$ cat src/rtl/gen_fip_max_finder_pkg.sv
// Shared types and helpers for the sequential fixed-point arg-max engine.
package gen_fip_max_finder_pkg;

  typedef enum logic [1:0] {
    ST_IDLE = 2'd0,
    ST_RUN  = 2'd1,
    ST_DONE = 2'd2
  } max_fsm_st_t;

  // Larger of two widths, used to align operands of mixed formats.
  function automatic int max_w(input int a, input int b);
    return (a > b) ? a : b;
  endfunction

endpackage

$ cat src/rtl/gen_fip_sign_comperator.sv
// Signed fixed-point comparator: o_res=1 when num1 >= num2, else 0.
// Operands of different formats are aligned on the binary point first.
module gen_fip_sign_comperator
  import gen_fip_max_finder_pkg::*;
#(
  parameter int NUM1_INT_W   = 1,
  parameter int NUM1_FRACT_W = 5,
  parameter int NUM2_INT_W   = 1,
  parameter int NUM2_FRACT_W = 5,
  localparam int NUM1_W      = NUM1_INT_W + NUM1_FRACT_W,
  localparam int NUM2_W      = NUM2_INT_W + NUM2_FRACT_W
) (
  input  logic              i_start_pls,
  input  logic [NUM1_W-1:0] i_num1,
  input  logic [NUM2_W-1:0] i_num2,
  output logic              o_res,
  output logic              o_done_pls
);

  localparam int INT_W   = max_w(NUM1_INT_W, NUM2_INT_W);
  localparam int FRACT_W = max_w(NUM1_FRACT_W, NUM2_FRACT_W);
  localparam int EXT_W   = INT_W + FRACT_W;
  localparam int SH1     = FRACT_W - NUM1_FRACT_W;
  localparam int SH2     = FRACT_W - NUM2_FRACT_W;

  logic signed [EXT_W-1:0] w_a;
  logic signed [EXT_W-1:0] w_b;

  // Sign-extend to the common integer width, then pad fractions on the right.
  assign w_a = EXT_W'($signed(i_num1)) <<< SH1;
  assign w_b = EXT_W'($signed(i_num2)) <<< SH2;

  assign o_res      = (w_a >= w_b);
  assign o_done_pls = i_start_pls;

endmodule

$ cat src/rtl/gen_fip_max_finder.sv
// Sequential arg-max over a valid/ready stream of signed fixed-point samples.
// One comparator is shared across all samples; ties keep the earliest index.
module gen_fip_max_finder
  import gen_fip_max_finder_pkg::*;
#(
  parameter int NUM_INT_W   = 1,
  parameter int NUM_FRACT_W = 5,
  parameter int MAX_LEN     = 16,
  localparam int NUM_W      = NUM_INT_W + NUM_FRACT_W,
  localparam int IDX_W      = $clog2(MAX_LEN)
) (
  input  logic             clk,
  input  logic             rstn,
  input  logic             i_start_pls,
  input  logic [IDX_W:0]   i_len,
  input  logic             i_valid,
  input  logic [NUM_W-1:0] i_num,
  output logic             o_ready,
  output logic             o_busy,
  output logic             o_done_pls,
  output logic [NUM_W-1:0] o_max,
  output logic [IDX_W-1:0] o_max_idx
);

  localparam logic [IDX_W:0] LEN_MAX = (IDX_W + 1)'(MAX_LEN);
  localparam logic [IDX_W:0] CNT_ONE = (IDX_W + 1)'(1);

  max_fsm_st_t      r_state;
  max_fsm_st_t      w_state_nxt;
  logic [IDX_W:0]   r_len;
  logic [IDX_W:0]   r_cnt;
  logic [NUM_W-1:0] r_max;
  logic [IDX_W-1:0] r_idx;

  logic             w_accept;
  logic             w_last;
  logic             w_start;
  logic [IDX_W:0]   w_len_clamped;
  logic             w_cmp_res;
  logic             w_cmp_valid;
  logic             w_take_new;

  assign w_accept      = (r_state == ST_RUN) && i_valid;
  assign w_last        = (r_cnt == (r_len - CNT_ONE));
  assign w_start       = (r_state == ST_IDLE) && i_start_pls;
  assign w_len_clamped = (i_len > LEN_MAX) ? LEN_MAX : i_len;

  gen_fip_sign_comperator #(
    .NUM1_INT_W   (NUM_INT_W),
    .NUM1_FRACT_W (NUM_FRACT_W),
    .NUM2_INT_W   (NUM_INT_W),
    .NUM2_FRACT_W (NUM_FRACT_W)
  ) u_cmp (
    .i_start_pls (w_accept),
    .i_num1      (r_max),
    .i_num2      (i_num),
    .o_res       (w_cmp_res),
    .o_done_pls  (w_cmp_valid)
  );

  // o_res==0 means the incoming sample is strictly larger than the current max.
  assign w_take_new = w_cmp_valid && !w_cmp_res;

  // State register.
  always_ff @(posedge clk or negedge rstn) begin
    if (!rstn) begin
      r_state <= ST_IDLE;
    end else begin
      r_state <= w_state_nxt;
    end
  end

  // Next-state logic.
  always_comb begin
    w_state_nxt = r_state;
    case (r_state)
      ST_IDLE: begin
        if (i_start_pls) begin
          w_state_nxt = (w_len_clamped == '0) ? ST_DONE : ST_RUN;
        end else begin
          w_state_nxt = ST_IDLE;
        end
      end
      ST_RUN: begin
        if (w_accept && w_last) begin
          w_state_nxt = ST_DONE;
        end else begin
          w_state_nxt = ST_RUN;
        end
      end
      ST_DONE: w_state_nxt = ST_IDLE;
      default: w_state_nxt = ST_IDLE;
    endcase
  end

  // Length, index counter and running maximum.
  always_ff @(posedge clk or negedge rstn) begin
    if (!rstn) begin
      r_len <= '0;
      r_cnt <= '0;
      r_max <= '0;
      r_idx <= '0;
    end else if (w_start) begin
      r_len <= w_len_clamped;
      r_cnt <= '0;
      r_max <= '0;
      r_idx <= '0;
    end else if (w_accept) begin
      r_cnt <= r_cnt + CNT_ONE;
      if (r_cnt == '0) begin
        r_max <= i_num;
        r_idx <= '0;
      end else if (w_take_new) begin
        r_max <= i_num;
        r_idx <= r_cnt[IDX_W-1:0];
      end else begin
        r_max <= r_max;
        r_idx <= r_idx;
      end
    end else begin
      r_cnt <= r_cnt;
    end
  end

  assign o_ready    = (r_state == ST_RUN);
  assign o_busy     = (r_state != ST_IDLE);
  assign o_done_pls = (r_state == ST_DONE);
  assign o_max      = r_max;
  assign o_max_idx  = r_idx;

endmodule

$ cat config.mk
export PLATFORM = ihp-sg13g2
export DESIGN_NAME = gen_fip_max_finder
export DESIGN_NICKNAME = d
export VERILOG_FILES = /design/src/rtl/gen_fip_max_finder_pkg.sv /design/src/rtl/gen_fip_sign_comperator.sv /design/src/rtl/gen_fip_max_finder.sv
export SDC_FILE = /design/constraint.sdc
export NUM_CORES = 1
export LEC_CHECK = 0
export ABC_AREA = 1
export BUFFER_PORTS_ARGS = -buffer_cell sg13g2_buf_2
export CAP_MARGIN = 5
export CORE_MARGIN = 20
export CORE_UTILIZATION = 51
export DETAILED_ROUTE_END_ITERATION = 12
export PLACE_DENSITY = 0.82
export SYNTH_ARGS = -nofsm -noshare
export SYNTH_HDL_FRONTEND = slang
export SYNTH_HIERARCHICAL = 1
export SYNTH_SLANG_ARGS = --single-unit
$ cat constraint.sdc
create_clock -name clk -period 1.6 [get_ports clk]
set_clock_uncertainty 0.15 [all_clocks]
set_input_delay 0.32 -clock clk [delete_from_list [all_inputs] [get_ports clk]]
set_output_delay 0.32 -clock clk [all_outputs]
set_load 0.02 [all_outputs]
==> impl_metrics.yaml, run 1 <==
sta:
  fin_setup_tns_ps: 0
  worst_pin_slew_ps: 224
  period_minus_slack_ps: 1350
  hold_viol: 0
  rsz0062_at_grt: "no"
  fmax_mhz: 742
  slew_violations: 0
  drv_fanout: 0
  fin_crit_sh_pct: 84.3
  setup_violations: 0
  max_slew_margin_pct: 91.1
power_and_ir_drop:
  ir_worst_vdd_mv: 11.0
  cellLeakagePower_nw: 100
  power_density_nw_per_um2: 813
  total_power_mw: 2.10
clock_network:
  clockBufferDepth: 2
  post_cts_resized: 0
  hold_buffers: 0
  cts_buffers: 5
  clock_latency_ps: 200
  path_clk_slew_ps: 70
  htree_levels: 2
  clockRootBuffer: "buf_2"
  postCtsSetupRepairBufs: 0
  cts_tree: "built"
  cts_sinks: 22
floorplan:
  tapCellCount: 0
  io_pins: 28
  die_h_um: 107
  start_util_pct: 56.8
  coreArea_um2: 4010
  fp-row-count: 16
  die_x_um: 107
  dieArea_um2: 11400
global_route:
  grt_max_degree: 9
  antenna_found_initial: 0
  grt_overflow: 0
  grt_pass1_wl_um: 6890
  grt_usage_pct: 5.56
  grt_pass1_vias: 1095
min_path:
  worstHoldStart: "i_len[1]"
  hold_class: "in2reg"
  worstHoldEndpoint: "r_len[1]"
  min_path_cells: 3
logic_synthesis:
  netlist_instances: 169
  post_synth_num_cell_types: 25
  ys_ff_latch: 22
  synth_area_um2: 2280
  synth_top_cell_by_area: "dfrbpq_1"
  yosysMostFrequentCell: "nand2_1"
  synth_sequential_area_ratio_pct: 47.3
  synth_top_area_share_pct: 47.3
  syn-num-nets: 184
  ys_top_cells_by_count: "54 x nand2_1, 23 x inv_1, 22 x dfrbpq_1"
  avgSynthCellArea_um2: 13.5
  synth_area_leaders: "dfrbpq_1 47%, nand2_1 17%, inv_1 5.5%"
  synth_warnings: 4
  synth_ff_type: "dfrbpq_1"
worst_setup_path:
  cp-end-kind: "register"
  cp.arrival_ps: 1280
  start_kind: "register"
  cp_data_required_time_ps: 1530
  cp_max_fo: 7
  r2r-end: "o_max[2]"
  reg2reg_from: "r_state[0]"
  reg2reg_depth: 10
  r2r_slack_ps: 250
  critical_path_class: "reg2reg"
layout:
  diodes: 0
  drive_gt1_share_pct: 26.8
  fin_area_um2: 2590
  fin_nets: 220
  syn_to_final_growth_pct: 13.6
  postLayoutCoreUtil_pct: 64.6
placement:
  hpwl_um: 3390
  globalplace.congestion: 0.514
  placedInstanceArea_um2: 2530
  io_buffer_count: 27
drt:
  first_pass_iters: 4
  drt_iter0_drc: 52
  route.vias.total: 1100
  drc: 0
  viasPerCell: 5.37
  routedWlPerCell_um: 20.2
  routed_wl_um: 4140
  final_antenna_net_count: 0
job:
  cap_violations: 0
run_status:
  status: "completed"
[worst max-delay path: stages (launching register included)]
cell and delay (ps):
dfrbpq_1 220, inv_4 30, nor2_2 70, nand2_2 70, inv_1 100, inv_1 50
o21ai_1 150, and2_1 150, buf_2 120, nand2_1 60, nand2_1 50
[layout make-up]
cell class                 count  area, um^2
sequential                    22        1080
inverter                      27         165
clock inverter                 2        10.9
timing repair buffer          32         285
multi-input combinational    117        1000
clock buffer                   5        45.4
fill                         214        1420
[flip-flops by register name, summed over array words and instances, names as in the netlist]
register and cells:
o_max 6, r_cnt 5, r_len 5, o_max_idx 4, r_state 2
[worst max-delay path by stage]
| stage | startpoint | endpoint | slack, ps | depth (start not counted) |
|---|---|---|---|---|
| 2_1_floorplan | r_state[0] | o_max_idx[1] | 300 | 11 |
| 3_3_place_gp | i_num[1] | o_max[3] | 140 | 13 |
| 3_5_place_dp | i_num[4] | o_max[2] | 100 | 11 |
| 4_1_cts | r_state[0] | o_max[2] | 230 | 10 |
| 5_1_grt | o_max[1] | o_max_idx[1] | 120 | 13 |
| 6_report | r_state[0] | o_max[2] | 250 | 10 |
[cell families (layout without fill, tap and decap cells)]
group                     count (synthesis)  in the layout  synth area share (%)
AOI/OAI and AO/OA                        14             14                  6.05
xor gates and xnor gates                  3              3                  1.91
buffers and inverters                    30             66                  8.61
DFF                                      22             22                  47.3
and+or+nand+nor                         100            100                  36.1
[placed cells by master (no fill, tap or decap), drive strengths merged]
cell / instances
a21oi: 5
a22oi: 3
and2: 1
buf: 37
dfrbpq: 22
inv: 29
nand2: 62
nand2b: 1
nand3: 3
nand3b: 1
nand4: 1
nor2: 22
nor2b: 2
nor3: 7
o21ai: 6
xnor2: 2
xor2: 1
[per-stage QoR]
stage / instances / hold WS [ps] / worst slack [ps]
floorplan: 169 / 126 / 298
global placement: 198 / 127 / 137
detailed placement: 198 / 138 / 102
CTS: 205 / 130 / 233
global route: 205 / 118 / 116
finish: 205 / 138 / 252
[layer usage]
layer   vias to the layer above  GRT usage, %  wire length, um
Metal1                      605             -                -
Metal2                      475          15.3             2410
Metal3                       20          7.93             1670
Metal4                        0             0               58
Metal5                        -             0                0
[power by group]
group | total, mW | switching, mW | internal (mW)
Clock | 0.184 | 0.118 | 0.0663
Combinational | 0.749 | 0.451 | 0.297
Sequential | 1.17 | 0.130 | 1.04
Total | 2.10 | 0.699 | 1.40
Power figures use the tool's default switching activity.
==> inputs of run 2 (changes only) <==
--- a/config.mk
+++ b/config.mk
@@ -9,7 +9,7 @@
 export BUFFER_PORTS_ARGS = -buffer_cell sg13g2_buf_2
 export CAP_MARGIN = 5
 export CORE_MARGIN = 20
-export CORE_UTILIZATION = 51
+export CORE_UTILIZATION = 49
 export DETAILED_ROUTE_END_ITERATION = 12
 export PLACE_DENSITY = 0.82
 export SYNTH_ARGS = -nofsm -noshare
==> constraint.sdc (replaced) <==
create_clock -name clk -period 1.2 [get_ports clk]
set_clock_uncertainty 0.15 [all_clocks]
set_input_delay 0.24 -clock clk [delete_from_list [all_inputs] [get_ports clk]]
set_output_delay 0.24 -clock clk [all_outputs]
set_load 0.02 [all_outputs]
==> run 2 against run 1 <==
  * The flow now finishes with violations (setup timing)
  * Combinational power grew 63%
  * Largest cell class unchanged
  * Worst hold slack lost 90 ps
  * Maximum frequency grew 8.1%
  * Clock power grew 39%
  * Largest power group unchanged
==> impl_metrics.yaml, run 2 (synthesis results as in run 1) <==
run_status:
  status: "finished, violations left"
  failed_checks: "setup timing"
global_route:
  grt_pass1_wl_um: 6830
  antenna_found_initial: 0
  grt_overflow: 0
  grt_pass1_vias: 1113
  grt_usage_pct: 5.19
  grt_max_degree: 9
sta:
  slew_violations: 0
  hold_viol: 0
  fin_crit_sh_pct: 104
  max_slew_margin_pct: 93.7
  setup_violations: 10
  fin_ws_ps: -46.9
  rsz0062_at_grt: "yes"
  drv_fanout: 0
  fmax_mhz: 802
  worst_pin_slew_ps: 158
  period_minus_slack_ps: 1250
layout:
  final_cell_mix: "38 x nand2_1, 37 x buf_2, 25 x buf_1, 24 x nand2_2, 24 x inv_1"
  syn_to_final_growth_pct: 25.9
  drive_gt1_share_pct: 34.6
  postLayoutCoreUtil_pct: 65.9
  nFillCells: 241
  fin_nets: 245
  diodes: 0
  largest_reg_flops: 6
  final_common_cell: "nand2_1"
  fin_cells: 231
  fin_area_um2: 2870
worst_setup_path:
  cp.arrival_ps: 1180
  cp_max_fo: 8
  cp-end-kind: "register"
  cp_data_required_time_ps: 1140
  critical_path_class: "reg2reg"
  start_kind: "register"
power_and_ir_drop:
  power_density_nw_per_um2: 1060
  cellLeakagePower_nw: 106
  ir_worst_vdd_mv: 17.2
  total_power_mw: 3.03
drt:
  first_pass_iters: 4
  wl_metal4_um: 55
  metal2_length_um: 2480
  wl_metal3_um: 1740
  routed_wl_um: 4270
  final_antenna_net_count: 0
  routedWlPerCell_um: 18.5
  drt_iter0_drc: 89
  drc: 0
  route.vias.total: 1202
  viasPerCell: 5.20
job:
  cap_violations: 0
placement:
  placedInstanceArea_um2: 2720
  globalplace.congestion: 0.528
  dpl.cell_count: 222
  io_buffer_count: 27
  hpwl_um: 3500
clock_network:
  cts_sinks: 22
  hold_buffers: 0
  clock_latency_ps: 210
  cts_buffers: 5
  path_clk_slew_ps: 70
  htree_levels: 2
  clockRootBuffer: "buf_2"
  clockBufferDepth: 2
  cts_tree: "built"
floorplan:
  tapCellCount: 0
  start_util_pct: 52.4
  coreArea_um2: 4350
  io_pins: 28
  die_h_um: 108
  die_x_um: 108
  dieArea_um2: 11700
  fp-row-count: 17
min_path:
  hold_class: "in2reg"
-- run 2: cell types whose count changed in the layout (fill, tap and decap cells not counted) --
cell	before	now
inv_1	25	24
dfrbpq_2	0	3
buf_2	34	37
buf_1	3	25
nand2_1	54	38
inv_2	1	2
nor2b_1	2	1
buf_8	0	1
nor2b_2	0	1
dfrbpq_1	22	19
nand2_2	8	24
-- run 2: final timing paths --
check / cells after the start / slack (ps) / end / start
setup / recovery: 14 / -50 / o_max[3] / o_max[2]
hold / removal: 3 / 50 / r_len[3] / i_len[3]
setup reg to reg: 14 / -50 / o_max[3] / o_max[2]
hold reg to reg: 2 / 150 / o_max_idx[3] / o_max_idx[3]
max in group asynchronous: 2 / 560 / o_max_idx[3] / rstn
min in group asynchronous: 1 / 120 / r_cnt[2] / rstn
-- run 2: worst max-delay path: stages, from the launching register on --
cell and delay [ps]:
dfrbpq_2 210, inv_4 30, nor2_2 30, nor2_2 60, nand2_2 50, nand2_2 30, nand2_2 40, nand2_2 30
nand2_2 40, o21ai_1 100, buf_2 110, a21oi_2 70, buf_8 100, nand2_2 30, nand2_2 40
-- run 2: final cells by class --
cell class	instances	area [um^2]	share of cell area (%)
clock buffers	6	52.6	1.84
repair buffers	57	488	17.0
flip-flops and latches	22	1080	37.8
clock inverters	2	10.9	0.380
multi-input cells	117	1070	37.2
inverters	27	167	5.82
-- run 2: where the power goes --
| group | internal, mW | total [mW] | switching [mW] |
|---|---|---|---|
| logic | 0.526 | 1.22 | 0.692 |
| clock network | 0.0976 | 0.256 | 0.159 |
| registers | 1.39 | 1.55 | 0.159 |
-- run 2: timing repair --
item / CTS / global route
pin swaps: 2 / 2
setup buffers: 1 / 0
resized for setup: 11 / 10
setup endpoints to repair: 10 / 14
-- run 2: metal layers --
layer | part of all wire [%] | vias to the layer above | GRT usage [%]
Metal1 | - | 658 | -
Metal3 | 41 | 16 | 7.47
Metal4 | 1.3 | 0 | 0.0405
Metal5 | 0 | - | 0
Metal2 | 58 | 528 | 14.2
-- run 2: metrics by stage --
step                setup TNS [ps]  hold slack (ps)  setup WS [ps]
finish                        -395             47.8          -46.9
global route                 -1360             35.5           -144
CTS                           -540             42.6          -58.3
detailed placement           -1560              133           -173
global placement             -1030              128           -113
floorplan                     -630              126          -69.6
==> inputs of run 3 (changes only) <==
--- a/config.mk
+++ b/config.mk
@@ -11,6 +11,7 @@
 export CORE_MARGIN = 20
 export CORE_UTILIZATION = 49
 export DETAILED_ROUTE_END_ITERATION = 12
+export MAX_ROUTING_LAYER = Metal4
 export PLACE_DENSITY = 0.82
 export SYNTH_ARGS = -nofsm -noshare
 export SYNTH_HDL_FRONTEND = slang
==> run 3 against run 2 <==
  * Maximum frequency about the same
  * Routed wire length grew 0.23%
  * First-iteration DRC count shrank 13%
  * Critical endpoint unchanged
  * Global-route usage grew 2.1 points
  * Die area unchanged
  * The flow still finishes with violations (setup timing)
  * Sequential power about the same
  * Total power is 0.17% lower
  * Via count is 1.0% lower
  * Cell count did not move
  * Register-to-register slack about the same
  * Combinational power barely moved
  * Worst setup slack is essentially flat
==> impl_metrics.yaml, run 3 (synthesis results as in run 1) <==
worst_setup_path:
  r2r-end: "o_max[3]"
  critical_path_class: "reg2reg"
  r2r_slack_ps: -50
  reg2reg_from: "o_max[2]"
  start_kind: "register"
  cp_data_required_time_ps: 1140
  cp-end-kind: "register"
  reg2reg_depth: 14
  cp_max_fo: 8
  cp.arrival_ps: 1180
sta:
  fmax_mhz: 802
  setup_violations: 10
  fin_ws_ps: -46.5
  fin_crit_sh_pct: 104
  hold_viol: 0
  drv_fanout: 0
  hold_ws_ps: 56.1
  slew_violations: 0
  rsz0062_at_grt: "yes"
  fin_setup_tns_ps: -369
  worst_pin_slew_ps: 157
  period_minus_slack_ps: 1250
  max_slew_margin_pct: 93.7
layout:
  final_common_cell: "nand2_1"
  postLayoutCoreUtil_pct: 65.9
  largest_reg_flops: 6
  syn_to_final_growth_pct: 25.9
  fin_nets: 245
  final_cell_mix: "38 x nand2_1, 37 x buf_2, 25 x buf_1, 24 x nand2_2, 24 x inv_1"
  drive_gt1_share_pct: 34.6
  fin_area_um2: 2870
  diodes: 0
floorplan:
  die_h_um: 108
  dieArea_um2: 11700
  tapCellCount: 0
  io_pins: 28
  coreArea_um2: 4350
  fp-row-count: 17
  die_x_um: 108
  start_util_pct: 52.4
drt:
  viasPerCell: 5.15
  final_antenna_net_count: 0
  first_pass_iters: 4
  route.vias.total: 1190
  drc: 0
  routedWlPerCell_um: 18.5
  routed_wl_um: 4280
  drt_iter0_drc: 77
clock_network:
  clockRootBuffer: "buf_2"
  htree_levels: 2
  cts_buffers: 5
  path_clk_slew_ps: 70
  cts_tree: "built"
  hold_buffers: 0
  cts_sinks: 22
  clockBufferDepth: 2
  clock_latency_ps: 200
min_path:
  min_path_cells: 3
  worstHoldStart: "i_len[1]"
  hold_class: "in2reg"
  worstHoldEndpoint: "r_len[1]"
global_route:
  grt_pass1_vias: 1120
  grt_overflow: 0
  grt_pass1_wl_um: 6880
  grt_usage_pct: 7.26
  grt_max_degree: 9
  antenna_found_initial: 0
run_status:
  failed_checks: "setup timing"
  status: "finished, violations left"
job:
  cap_violations: 0
placement:
  globalplace.congestion: 0.655
  hpwl_um: 3500
  placedInstanceArea_um2: 2720
  io_buffer_count: 27
power_and_ir_drop:
  power_density_nw_per_um2: 1050
  total_power_mw: 3.02
  cellLeakagePower_nw: 106
  ir_worst_vdd_mv: 17.1
run 3: cell counts in the layout (fill, tap and decap cells not counted):
No cell type changed its count.
run 3: worst max-delay path by stage:
stage | startpoint | endpoint | slack (ps)
floorplan | r_state[0] | o_max_idx[2] | -70
global placement | i_num[1] | o_max[4] | -110
detailed placement | i_num[2] | o_max[3] | -170
CTS | o_max[1] | o_max[0] | -60
global route | o_max[2] | o_max[0] | -140
finish | o_max[2] | o_max[3] | -50
run 3: final cells by class:
type                    count  area [um^2]
multi-input cells         117         1070
flip-flops and latches     22         1080
clock inverters             2         10.9
clock buffers               6         52.6
inverters                  27          167
repair buffers             57          488
fillers                   241         1480
run 3: power breakdown:
part,switching [mW],total [mW],internal (mW)
registers,0.158,1.55,1.40
logic,0.691,1.22,0.526
clock network,0.156,0.253,0.0975
total,1.00,3.02,2.02
run 3: per-stage QoR:
step	instances	setup WS [ps]
2_1_floorplan	169	-69.6
3_3_place_gp	222	-113
3_5_place_dp	222	-173
4_1_cts	231	-58.3
5_1_grt	231	-143
6_report	231	-46.5
run 3: what timing repair did:
item,in CTS,in global routing
gates resized for setup,11,10
endpoints found under the setup margin,10,14
setup buffers,1,0
pin swaps,2,2
run 3: routing by layer:
| metal | GRT usage, % | vias to the layer above | wire [um] |
|---|---|---|---|
| Metal1 | - | 657 | - |
| Metal4 | 0.0405 | 0 | 140 |
| Metal5 | - | - | 0 |
| Metal2 | 14.2 | 503 | 2410 |
| Metal3 | 7.47 | 30 | 1730 |
run 3: worst max-delay path: stages, from the launching register on:
cell	delay [ps]
dfrbpq_2	210
inv_4	30
nor2_2	30
nor2_2	60
nand2_2	50
nand2_2	30
nand2_2	40
nand2_2	30
nand2_2	40
o21ai_1	100
buf_2	110
a21oi_2	70
buf_8	100
nand2_2	30
nand2_2	40
